===== config.mk =====
export PLATFORM = asap7
export DESIGN_NAME = fetch_queue
export DESIGN_NICKNAME = d
export VERILOG_FILES = /design/src/rtl/sisc_pkg.sv /design/src/rtl/fq_ring.sv /design/src/rtl/fetch_queue.sv
export SDC_FILE = /design/constraint.sdc
export NUM_CORES = 1
export LEC_CHECK = 0
export ABC_CLOCK_PERIOD_IN_PS = 620
export BUFFER_PORTS_ARGS = -buffer_cell BUFx2_ASAP7_75t_R
export CAP_MARGIN = 20
export CORE_MARGIN = 1
export CORE_UTILIZATION = 30
export CORNER = TC
export CTS_BUF_LIST = BUFx4_ASAP7_75t_R
export CTS_CLUSTER_SIZE = 20
export DETAILED_ROUTE_END_ITERATION = 16
export GPL_TIMING_DRIVEN = 1
export PLACE_DENSITY = 0.51
export SYNTH_ARGS = -nofsm -noshare
export SYNTH_HDL_FRONTEND = slang
export SYNTH_SLANG_ARGS = --single-unit

===== constraint.sdc =====
# times in ps, capacitances in fF
create_clock -name clk -period 620 [get_ports clk]
set_input_delay 124 -clock clk [delete_from_list [all_inputs] [get_ports clk]]
set_output_delay 124 -clock clk [all_outputs]
set_load 2 [all_outputs]

===== src/rtl/sisc_pkg.sv =====
// Shared definitions for the instruction fetch path.
// The fetch_queue optional HALT-stop behaviour is controlled by the macro FQ_HALT_STOP_EN.
package sisc_pkg;

    localparam int unsigned INSTR_W = 32;
    localparam int unsigned ADDR_W  = 16;

    // Opcode field position within an instruction word.
    localparam int unsigned OP_MSB = 31;
    localparam int unsigned OP_LSB = 28;
    localparam int unsigned OP_W   = OP_MSB - OP_LSB + 1;

    localparam logic [OP_W-1:0] OP_HALT = 4'hF;

    // One buffered fetch: instruction word plus the address it came from.
    typedef struct packed {
        logic [INSTR_W-1:0] instr;
        logic [ADDR_W-1:0]  pc;
    } fq_entry_t;

    // True when the instruction word carries the HALT opcode.
    function automatic logic is_halt(input logic [INSTR_W-1:0] word);
        return word[OP_MSB:OP_LSB] == OP_HALT;
    endfunction

endpackage


===== src/rtl/fq_ring.sv =====
// DEPTH-entry circular buffer of fetch entries with write/read pointers and occupancy count.
// clr_i empties the ring and rewinds both pointers; it takes priority over enq_i/deq_i.
module fq_ring
    import sisc_pkg::*;
#(
    parameter int unsigned DEPTH = 4
) (
    input  logic      clk,
    input  logic      rst_f,
    input  logic      clr_i,
    input  logic      enq_i,
    input  logic      deq_i,
    input  fq_entry_t wr_entry_i,
    output fq_entry_t rd_entry_o,
    output logic      empty_o,
    output logic      full_o
);

    localparam int unsigned PTR_W = (DEPTH > 1) ? $clog2(DEPTH) : 1;
    localparam int unsigned CNT_W = $clog2(DEPTH + 1);

    fq_entry_t          entry_q [DEPTH];
    logic [PTR_W-1:0]   wptr_q, wptr_d;
    logic [PTR_W-1:0]   rptr_q, rptr_d;
    logic [CNT_W-1:0]   count_q, count_d;

    // Next pointer/count values; pointers wrap naturally since DEPTH is a power of two.
    always_comb begin
        wptr_d  = wptr_q;
        rptr_d  = rptr_q;
        count_d = count_q;
        if (clr_i) begin
            wptr_d  = '0;
            rptr_d  = '0;
            count_d = '0;
        end else begin
            if (enq_i) begin
                wptr_d = wptr_q + PTR_W'(1);
            end
            if (deq_i) begin
                rptr_d = rptr_q + PTR_W'(1);
            end
            case ({enq_i, deq_i})
                2'b10:   count_d = count_q + CNT_W'(1);
                2'b01:   count_d = count_q - CNT_W'(1);
                default: count_d = count_q;
            endcase
        end
    end

    // Pointer and count registers.
    always_ff @(posedge clk) begin
        if (rst_f) begin
            wptr_q  <= '0;
            rptr_q  <= '0;
            count_q <= '0;
        end else begin
            wptr_q  <= wptr_d;
            rptr_q  <= rptr_d;
            count_q <= count_d;
        end
    end

    // Entry storage; contents are only observed through the count, so no reset is needed.
    always_ff @(posedge clk) begin
        if (enq_i && !clr_i && !rst_f) begin
            entry_q[wptr_q] <= wr_entry_i;
        end
    end

    assign rd_entry_o = entry_q[rptr_q];
    assign empty_o    = (count_q == '0);
    assign full_o     = (count_q == CNT_W'(DEPTH));

endmodule


===== src/rtl/fetch_queue.sv =====
// Instruction prefetch queue feeding the instruction register.
// Drives the instruction-memory address, buffers fetched words with their PCs, and
// restarts at flush_addr on a redirect. Define FQ_HALT_STOP_EN to stop fetching after
// a HALT opcode has been enqueued (until the next flush or reset).
module fetch_queue
    import sisc_pkg::*;
#(
    parameter int unsigned DEPTH = 4
) (
    input  logic               clk,
    input  logic               rst_f,
    output logic [ADDR_W-1:0]  im_addr,
    input  logic [INSTR_W-1:0] im_data,
    input  logic               deq,
    input  logic               flush,
    input  logic [ADDR_W-1:0]  flush_addr,
    output logic [INSTR_W-1:0] instr_out,
    output logic [ADDR_W-1:0]  instr_pc,
    output logic               instr_valid,
    output logic               full
);

    logic [ADDR_W-1:0] fpc_q, fpc_d;
    logic              enq_c;
    logic              deq_c;
    logic              stop_c;
    logic              empty;
    logic              ring_full;
    fq_entry_t         wr_entry;
    fq_entry_t         rd_entry;

`ifdef FQ_HALT_STOP_EN
    logic halt_q, halt_d;

    // Halt latch: set when a HALT word is enqueued, cleared by a redirect.
    always_comb begin
        halt_d = halt_q;
        if (flush) begin
            halt_d = 1'b0;
        end else if (enq_c && is_halt(im_data)) begin
            halt_d = 1'b1;
        end
    end

    // Halt register.
    always_ff @(posedge clk) begin
        if (rst_f) begin
            halt_q <= 1'b0;
        end else begin
            halt_q <= halt_d;
        end
    end

    assign stop_c = halt_q;
`else
    assign stop_c = 1'b0;
`endif

    // A slot frees up this cycle if the head is being consumed, so a full queue keeps streaming.
    assign deq_c = deq && !empty && !flush;
    assign enq_c = !flush && !stop_c && (!ring_full || (deq && !empty));

    assign wr_entry.instr = im_data;
    assign wr_entry.pc    = fpc_q;

    // Fetch pointer: redirect wins, otherwise advance on every accepted word.
    always_comb begin
        fpc_d = fpc_q;
        if (flush) begin
            fpc_d = flush_addr;
        end else if (enq_c) begin
            fpc_d = fpc_q + ADDR_W'(1);
        end
    end

    // Fetch pointer register.
    always_ff @(posedge clk) begin
        if (rst_f) begin
            fpc_q <= '0;
        end else begin
            fpc_q <= fpc_d;
        end
    end

    fq_ring #(
        .DEPTH (DEPTH)
    ) u_ring (
        .clk        (clk),
        .rst_f      (rst_f),
        .clr_i      (flush),
        .enq_i      (enq_c),
        .deq_i      (deq_c),
        .wr_entry_i (wr_entry),
        .rd_entry_o (rd_entry),
        .empty_o    (empty),
        .full_o     (ring_full)
    );

    assign im_addr     = fpc_q;
    assign instr_valid = !empty;
    assign full        = ring_full;
    assign instr_out   = empty ? '0 : rd_entry.instr;
    assign instr_pc    = empty ? '0 : rd_entry.pc;

endmodule

==> results of run 1 <==
[per-layer routing]
metal,vias up,global-route usage [%]
M7,-,0
M6,0,0
M5,2,1.91
M4,104,2.01
M3,510,13.7
M2,6086,18.3
M1,4401,-
[where the power goes]
group          internal (W)  total, W  switching (W)  leakage [nW]
Combinational      0.000126  0.000224      0.0000985          91.7
Clock              0.000188  0.000350       0.000161          8.25
Sequential         0.000530  0.000575      0.0000443          49.4
Total              0.000844   0.00115       0.000304           149
[per-stage QoR]
stage / instance area (µm²) / utilization (%) / instances / setup slack (ps)
after floorplan: 155 / - / 1269 / 287
after global placement: 160 / 31.5 / 1449 / 199
after detailed placement: 160 / 31.5 / 1449 / 198
after CTS: 167 / 32.9 / 1522 / 106
after global routing: 167 / 32.9 / 1522 / 79.6
final: 167 / 32.9 / 1522 / 93.8
[worst max-delay path, cell delays in order, from the launching register on]
cell and delay (ps):
DFFHQNx3 74, BUFx6f 41, OA211x2 75, OA21x2 26, BUFx2 23
[kinds of logic after synthesis]
group	after synthesis	synth area share [%]
AO/OA/AOI/OAI	413	27.4
AND/OR/NAND/NOR	327	19.0
buffers and inverters	303	11.7
flip-flops	217	40.9
XOR/XNOR	9	0.952
[registers in the layout, indices dropped and copies added (netlist names), named ones only]
register	count
im_addr	16
u_ring.count_q	3
u_ring.rptr_q	2
u_ring.entry_q	192
u_ring.wptr_q	2
[cell type report]
type	instances	area (µm²)
fill	2498	340
multi-input combinational	749	73.2
sequential	217	63.3
tap	166	4.84
inverter	185	8.12
clock inverter	8	0.510
timing repair buffer	132	10.2
clock buffer	65	6.63
[worst paths after layout]
path                            to            startpoint  cells past startpoint
min                     im_addr[6]         flush_addr[6]                      2
max reg2reg  u_ring.entry_q[1][11]      u_ring.wptr_q[0]                      4
max                  instr_out[23]              register                      4
min reg2reg   u_ring.entry_q[1][1]  u_ring.entry_q[1][1]                      1
[layout by cell type, fill, tap and decap left out, types with 11 or more instances in the layout]
master / Yosys / layout
NAND2x1: 100 / 100
AOI21x1: 34 / 34
DFFHQNx1: 217 / 215
AO21x1: 141 / 141
BUFx2: 87 / 117
OR3x1: 11 / 11
AND3x1: 173 / 173
OA211x2: 105 / 105
INVx1: 184 / 184
OA21x2: 92 / 92
AO21x2: 27 / 27
BUFx4: 0 / 65
==> results.sh, run 1 <==
export IMPL_status="complete, no violations"
export IMPL_via_per_inst=7.30
export IMPL_slew_limit_headroom_pct=23.3
export IMPL_root_buffer="BUFx4"
export IMPL_yosys_warnings=1
export IMPL_drive_gt1_share_pct=33.6
export IMPL_synth_common_cells="DFFHQNx1 (217), INVx1 (184), AND3x1 (173), AO21x1 (141), OA211x2 (105)"
export IMPL_power_w=0.00115
export IMPL_clkSinkCount=217
export IMPL_rows=83
export IMPL_ys_seq_area_share_pct=40.9
export IMPL_grt_max_degree=97
export IMPL_end_kind="output port"
export IMPL_yosysTopAreaCellShare_pct=40.9
export IMPL_port_buffers=117
export IMPL_antenna_cells=0
export IMPL_drt_total_wl_um=3770
export IMPL_dr_wl_m4_um=299
export IMPL_gp_congestion=0.522
export IMPL_synth_cell_types=32
export IMPL_vias=11100
export IMPL_drt_iter0_drc=293
export IMPL_synth_area_leaders="DFFHQNx1 (41%), AND3x1 (9.8%), AO21x1 (8.0%)"
export IMPL_cts_tree="done"
export IMPL_min_period_over_period_pct=84.9
export IMPL_synth_nets=1321
export IMPL_htree_levels=2
export IMPL_cts_buffer_depth=3
export IMPL_grtUsageTotal_pct=7.33
export IMPL_core_area_um2=507
export IMPL_die_h_um=24.7
export IMPL_setup_violations=0
export IMPL_yosysTopAreaCell="DFFHQNx1"
export IMPL_r2r_slack_ps=201
export IMPL_grt_ovfl_total=0
export IMPL_grt_pass1_vias=10300
export IMPL_die_w_um=24.7
export IMPL_critPathKind="register to output port"
export IMPL_worstPathArrival_ps=402
export IMPL_firstDrtPassIters=4
export IMPL_clk_latency_ps=99
export IMPL_cts_resized=0
export IMPL_start_kind="register"
export IMPL_hpwl_um=2180
export IMPL_critPathRequiredTime_ps=496
export IMPL_ys_flop_type="DFFHQNx1"
export IMPL_wl_per_cell_um=2.48
export IMPL_cp_max_fo=96
export IMPL_ys_ff_latch=217
export IMPL_dr_wl_m3_um=1680
export IMPL_areaGrowthSynthToFinish_pct=7.90
export IMPL_async_reset_ff_share_pct=0
export IMPL_io_pins=118
export IMPL_m2Wirelength_um=1680
export IMPL_ctsHoldBuffers=0
export IMPL_worstMarginPinSlew_ps=245
export IMPL_netlist_area_um2=155
export IMPL_clk_pin_slew_worst_paths_ps=18
export IMPL_cap_violations=0
export IMPL_final_min_clock_period_ps=526
export IMPL_cts_buffers=41
export IMPL_synth_cells=1269
export IMPL_start_util_pct=30.5
export IMPL_cts_setup_buffers=0
export IMPL_leakage_nw=149
export IMPL_fin_setup_tns_ps=0
export IMPL_irDropWorstVdd_mv=1.42
export IMPL_hp_class="input port to register"
export IMPL_synth_most_common_cell="DFFHQNx1"
export IMPL_hold_viol_final=0
export IMPL_hold_slack_ps=49.7
export IMPL_die_area_um2=610
export IMPL_grt_pass1_wl_um=5690
export IMPL_layout_nets=1378
export IMPL_avgSynthCellArea_um2=0.122
export IMPL_ant_nets=0
export IMPL_finalClockSkew_ps=7.99
export IMPL_drc=0
export IMPL_slew_violations=0
export IMPL_rsz0062_at_grt="false"
export IMPL_powerDensity_nw_per_um2=6880
export IMPL_fmax_mhz=1900
Power figures use the tool's default switching activity.
==> inputs of run 2 (changes only) <==
--- a/config.mk
+++ b/config.mk
@@ -5,7 +5,7 @@
 export SDC_FILE = /design/constraint.sdc
 export NUM_CORES = 1
 export LEC_CHECK = 0
-export ABC_CLOCK_PERIOD_IN_PS = 620
+export ABC_CLOCK_PERIOD_IN_PS = 470
 export BUFFER_PORTS_ARGS = -buffer_cell BUFx2_ASAP7_75t_R
 export CAP_MARGIN = 20
 export CORE_MARGIN = 1
@@ -15,7 +15,7 @@
 export CTS_CLUSTER_SIZE = 20
 export DETAILED_ROUTE_END_ITERATION = 16
 export GPL_TIMING_DRIVEN = 1
-export PLACE_DENSITY = 0.51
+export PLACE_DENSITY = 0.53
 export SYNTH_ARGS = -nofsm -noshare
 export SYNTH_HDL_FRONTEND = slang
 export SYNTH_SLANG_ARGS = --single-unit
==> constraint.sdc (replaced) <==
# times in ps, capacitances in fF
create_clock -name clk -period 470 [get_ports clk]
set_input_delay 94 -clock clk [delete_from_list [all_inputs] [get_ports clk]]
set_output_delay 94 -clock clk [all_outputs]
set_load 2 [all_outputs]
==> run 2 against run 1 <==
  * Clock skew is 1.6 ps lower
  * First-iteration DRC count decreased by 6.5%
  * Non-clock buffer count up 15
  * Sequential share of layout area fell by 0.27 points
  * Critical path type unchanged
  * Largest cell class unchanged
  * Largest power group unchanged
==> results.sh, run 2 (synthesis gave the netlist of run 1 again) <==
export IMPL_grt_pass1_vias=10300
export IMPL_final_min_clock_period_ps=448
export IMPL_drt_iter0_drc=274
export IMPL_largest_reg_flops=192
export IMPL_cp_slowest_cell="DFFHQNx1"
export IMPL_cp_max_fo=24
export IMPL_start_util_pct=30.5
export IMPL_slew_violations=0
export IMPL_switching_share_pct=26.2
export IMPL_whs_endpoint="im_addr[6]"
export IMPL_clk_latency_ps=97
export IMPL_final_cell_mix="DFFHQNx1 (215), INVx1 (184), AND3x1 (173)"
export IMPL_final_util_pct=33.1
export IMPL_ant_nets=0
export IMPL_clkPwrFrac_pct=29.8
export IMPL_rr_startpoint="u_ring.count_q[0]"
export IMPL_htree_levels=2
export IMPL_cap_violations=0
export IMPL_finalWorstSetupSlack_ps=22.1
export IMPL_irDropWorstVdd_mv=2.17
export IMPL_cts_tree="done"
export IMPL_port_buffers=117
export IMPL_finalClockSkew_ps=6.39
export IMPL_holdPathStages=2
export IMPL_drt_total_wl_um=3820
export IMPL_start_kind="register"
export IMPL_via_per_inst=7.34
export IMPL_r2r_slack_ps=130
export IMPL_rsz0062_at_grt="false"
export IMPL_powerDensity_nw_per_um2=8940
export IMPL_setup_violations=0
export IMPL_antenna_cells=0
export IMPL_hold_viol_final=0
export IMPL_grt_ovfl_total=0
export IMPL_path_cells="BUFx4f, INVx1, BUFx3, OA211x2, OA21x2, BUFx2"
export IMPL_pre_cts_ws_ps=92.3
export IMPL_pwr_share_seq_pct=50.4
export IMPL_areaGrowthSynthToFinish_pct=8.67
export IMPL_layout_nets=1393
export IMPL_min_period_over_period_pct=95.3
export IMPL_io_pins=118
export IMPL_reg2regPathDepth=5
export IMPL_die_area_um2=610
export IMPL_gp_congestion=0.518
export IMPL_status="complete, no violations"
export IMPL_min_from="flush_addr[6]"
export IMPL_critPathRequiredTime_ps=376
export IMPL_fmax_mhz=2230
export IMPL_clkSinkCount=217
export IMPL_grt_max_degree=61
export IMPL_hpwl_um=2260
export IMPL_grt_pass1_wl_um=5730
export IMPL_worstPathArrival_ps=354
export IMPL_fin_setup_tns_ps=0
export IMPL_leakage_nw=152
export IMPL_clk_pin_slew_worst_paths_ps=17
export IMPL_die_h_um=24.7
export IMPL_firstDrtPassIters=4
export IMPL_worstMarginPinSlew_ps=184
export IMPL_cts_buffers=41
export IMPL_cts_buffer_depth=3
export IMPL_cpPeakStageDelay_ps=58
export IMPL_hp_class="input port to register"
export IMPL_pwr_share_comb_pct=19.9
export IMPL_r2r_end="u_ring.entry_q[2][35]"
export IMPL_drive_gt1_share_pct=34.1
export IMPL_power_switching_w=0.000394
export IMPL_critPathKind="register to output port"
export IMPL_grtUsageTotal_pct=7.38
export IMPL_vias=11200
export IMPL_end_kind="output port"
export IMPL_internal_power_w=0.00111
export IMPL_slew_limit_headroom_pct=42.6
export IMPL_root_buffer="BUFx4"
export IMPL_layout_commonest_cell="DFFHQNx1"
export IMPL_wl_per_cell_um=2.49
export IMPL_core_area_um2=507
export IMPL_drc=0
export IMPL_rows=83
export IMPL_largest_register="u_ring.entry_q"
export IMPL_die_w_um=24.7
## run 2: cell types whose count changed in the layout (fill, tap and decap cells not counted), sizes merged
cell	delta
INV	-4
BUF	+14
## run 2: cell type report
| type | count | area, µm² |
|---|---|---|
| clock buffers | 64 | 6.53 |
| clock inverters | 4 | 0.233 |
| fillers | 2396 | 339 |
| inverters | 185 | 8.12 |
| multi-input cells | 749 | 73.2 |
| flip-flops and latches | 217 | 63.3 |
| well taps | 166 | 4.84 |
| repair buffers | 147 | 11.8 |
## run 2: repair_timing
| action | CTS | global route |
|---|---|---|
| hold buffers | 0 | 0 |
| setup buffers | 0 | 3 |
| gates resized for setup | 0 | 6 |
| endpoints found under the setup margin | 0 | 46 |
## run 2: worst max path at each step
stage | from | endpoint | slack [ps] | cells past startpoint
2_1_floorplan | deq | u_ring.entry_q[3][11] | 167 | 8
3_3_place_gp | rst_f | u_ring.entry_q[2][36] | 98 | 6
3_5_place_dp | rst_f | u_ring.entry_q[2][35] | 92 | 6
4_1_cts | register | instr_pc[3] | 5 | 5
5_1_grt | register | instr_out[0] | 0.3 | 6
6_report | register | instr_out[8] | 22 | 6
## run 2: metal layers
layer	wire (µm)	vias up	track usage, %
M6	0	0	0
M1	-	4424	-
M7	0	-	0
M5	93	0	1.53
M4	299	108	2.12
M3	1720	527	13.9
M2	1710	6181	18.5
## run 2: critical path, delay by kind of cell, from the launching register on
kind / cells / cell delay (ps)
compound gates: 2 / 76
flops: 1 / 58
buf+inv: 4 / 117
## run 2: stage by stage
step                      total power (W)  hold slack, ps  instances  area (µm²)
after global placement            0.00107            54.6       1461         161
after floorplan                   0.00103            53.6       1269         155
after detailed placement          0.00107            55.2       1461         161
after global routing              0.00156            12.6       1532         168
final                             0.00150            22.1       1532         168
after CTS                         0.00151            16.5       1529         168
## run 2: power groups by stage
stage          Sequential (W)  Clock [W]  Combinational (W)
2_1_floorplan        0.000768          0           0.000260
3_3_place_gp         0.000776          0           0.000296
3_5_place_dp         0.000776          0           0.000298
4_1_cts              0.000757   0.000456           0.000300
5_1_grt              0.000762   0.000478           0.000316
6_report             0.000757   0.000447           0.000298
==> inputs of run 3 (changes only) <==
--- a/config.mk
+++ b/config.mk
@@ -5,6 +5,7 @@
 export SDC_FILE = /design/constraint.sdc
 export NUM_CORES = 1
 export LEC_CHECK = 0
+export ABC_AREA = 1
 export ABC_CLOCK_PERIOD_IN_PS = 470
 export BUFFER_PORTS_ARGS = -buffer_cell BUFx2_ASAP7_75t_R
 export CAP_MARGIN = 20
==> run 3 against run 2 <==
  * Utilization hardly changed
  * Critical endpoint is now instr_out[15]
  * Maximum frequency is 1.4% lower
  * Die area is 0.71% lower
  * Worst setup slack worse by 6.1 ps
  * Largest cell class unchanged
==> results.sh, run 3 <==
export IMPL_port_buffers=117
export IMPL_clk_latency_ps=97
export IMPL_drive_gt1_share_pct=25.2
export IMPL_rows=83
export IMPL_layout_commonest_cell="NAND2x1"
export IMPL_synth_cell_types=25
export IMPL_rsz0062_at_grt="false"
export IMPL_cts_tree="done"
export IMPL_largest_reg_flops=192
export IMPL_leakage_nw=147
export IMPL_grt_ovfl_total=0
export IMPL_ctsHoldBuffers=0
export IMPL_layout_nets=1347
export IMPL_hold_slack_ps=18.3
export IMPL_fin_setup_tns_ps=0
export IMPL_worstPathArrival_ps=360
export IMPL_clk_pin_slew_worst_paths_ps=18
export IMPL_status="complete, no violations"
export IMPL_root_buffer="BUFx4"
export IMPL_cts_setup_buffers=0
export IMPL_via_per_inst=7.28
export IMPL_final_cell_mix="NAND2x1 (316), AO21x1 (294), DFFHQNx1 (214)"
export IMPL_finalClockSkew_ps=6.48
export IMPL_start_util_pct=30.3
export IMPL_cap_violations=0
export IMPL_firstDrtPassIters=4
export IMPL_min_period_over_period_pct=96.6
export IMPL_drc=0
export IMPL_yosys_warnings=1
export IMPL_critPathRequiredTime_ps=376
export IMPL_async_reset_ff_share_pct=0
export IMPL_drt_iter0_drc=187
export IMPL_avgSynthCellArea_um2=0.127
export IMPL_worstMarginPinSlew_ps=174
export IMPL_synth_nets=1264
export IMPL_grt_pass1_vias=10300
export IMPL_yosysTopAreaCell="DFFHQNx1"
export IMPL_final_min_clock_period_ps=454
export IMPL_htree_levels=2
export IMPL_slew_limit_headroom_pct=45.6
export IMPL_wl_per_cell_um=2.49
export IMPL_ys_ff_latch=217
export IMPL_hold_viol_final=0
export IMPL_grt_pass1_wl_um=5630
export IMPL_die_w_um=24.6
export IMPL_hp_class="input port to register"
export IMPL_slew_violations=0
export IMPL_fill_cells=2433
export IMPL_largest_register="u_ring.entry_q"
export IMPL_core_area_um2=506
export IMPL_vias=10800
export IMPL_ys_flop_type="DFFHQNx1"
export IMPL_yosysTopAreaCellShare_pct=41.2
export IMPL_io_pins=118
export IMPL_ant_nets=0
export IMPL_fmax_mhz=2200
export IMPL_synth_cells=1212
export IMPL_grt_max_degree=97
export IMPL_critPathKind="register to output port"
export IMPL_cts_buffer_depth=3
export IMPL_end_kind="output port"
export IMPL_synth_area_leaders="DFFHQNx1 (41%), NAND2x1 (18%), AO21x1 (17%)"
export IMPL_start_kind="register"
export IMPL_clkSinkCount=217
export IMPL_drt_total_wl_um=3690
export IMPL_cts_buffers=42
export IMPL_hpwl_um=2140
export IMPL_gp_congestion=0.525
export IMPL_areaGrowthSynthToFinish_pct=9.42
export IMPL_irDropWorstVdd_mv=2.16
export IMPL_cp_max_fo=96
export IMPL_grtUsageTotal_pct=7.29
export IMPL_synth_common_cells="NAND2x1 (316), AO21x1 (294), DFFHQNx1 (217), OA21x2 (102), BUFx2 (78)"
export IMPL_die_area_um2=606
export IMPL_ys_seq_area_share_pct=41.2
export IMPL_antenna_cells=0
export IMPL_netlist_area_um2=153
export IMPL_setup_violations=0
export IMPL_synth_most_common_cell="NAND2x1"
export IMPL_powerDensity_nw_per_um2=8460
export IMPL_die_h_um=24.6
==> run 3: cell types whose count changed in the layout (fill, tap and decap cells not counted), moves of 8 or more <==
cell and change:
AND3x1 -164, AO21x1 +153, AO21x2 -27, AO32x1 -8
AOI21x1 +32, BUFx3 -9, INVx1 -154, NAND2x1 +216
NOR2x1 +15, OA211x2 -105, OA21x2 +10, OAI21x1 +8
==> run 3: repair_timing <==
item | 4_1_cts | 5_1_grt
resized for setup | 2 | 5
gates cloned | 0 | 0
setup endpoints to repair | 18 | 22
==> run 3: critical path, stage by stage, from the launching register on <==
cell and delay (ps):
DFFHQNx3 77, BUFx8 59, AO21x1 38, AO21x1 24
AOI21x1 16, BUFx2 29
==> run 3: final cells by class <==
type / instances / area [µm²] / area share (%)
Timing Repair Buffer: 134 / 10.5 / 6.28
Clock inverter: 5 / 0.306 / 0.182
Tap cell: 166 / 4.84 / 2.88
Clock buffer: 60 / 6.12 / 3.65
Sequential cell: 217 / 63.3 / 37.7
Multi-Input combinational cell: 866 / 81.2 / 48.3
Inverter: 34 / 1.60 / 0.955
==> run 3: where the power goes <==
group / leakage (nW) / switching (W) / total [W] / internal, W
Combinational: 90.9 / 0.000118 / 0.000263 / 0.000145
Sequential: 48.6 / 0.0000499 / 0.000727 / 0.000677
Clock: 7.44 / 0.000202 / 0.000430 / 0.000228
Total: 147 / 0.000370 / 0.00142 / 0.00105
==> run 3: path summary, 6_finish.rpt <==
path                        startpoint                    end  slack (ps)  cells after the start
setup / recovery              register          instr_out[15]          16                      5
hold / removal           flush_addr[5]             im_addr[5]          18                      3
setup reg to reg     u_ring.count_q[0]  u_ring.entry_q[0][22]         108                      9
hold reg to reg   u_ring.entry_q[3][4]   u_ring.entry_q[3][4]          64                      2
==> run 3: per-layer routing <==
metal	track usage (%)	vias up	wire length [µm]
M1	-	4204	-
M2	17.4	6002	1620
M3	14.2	474	1720
M4	2.21	106	258
M5	1.75	0	96
M6	0	0	0
M7	0	-	0
==> run 3: cell families (layout without fill, tap and decap cells) <==
| kind of cell | after synthesis | in the layout | synth area share (%) |
|---|---|---|---|
| xor+xnor | 4 | 4 | 0.418 |
| compound gates | 482 | 482 | 30.3 |
| simple gates | 380 | 380 | 22.2 |
| buf+inv | 129 | 233 | 5.88 |
| flops | 217 | 217 | 41.2 |
==> run 3: stage by stage <==
step	instances	area, µm²	setup WS, ps	utilization (%)	total power, W
4_1_cts	1482	168	3.57	33.2	0.00143
3_3_place_gp	1417	161	102	31.9	0.00101
2_1_floorplan	1212	153	136	-	0.000964
5_1_grt	1482	168	0.211	33.2	0.00147
6_report	1482	168	16.0	33.2	0.00142
3_5_place_dp	1417	161	101	31.9	0.00101
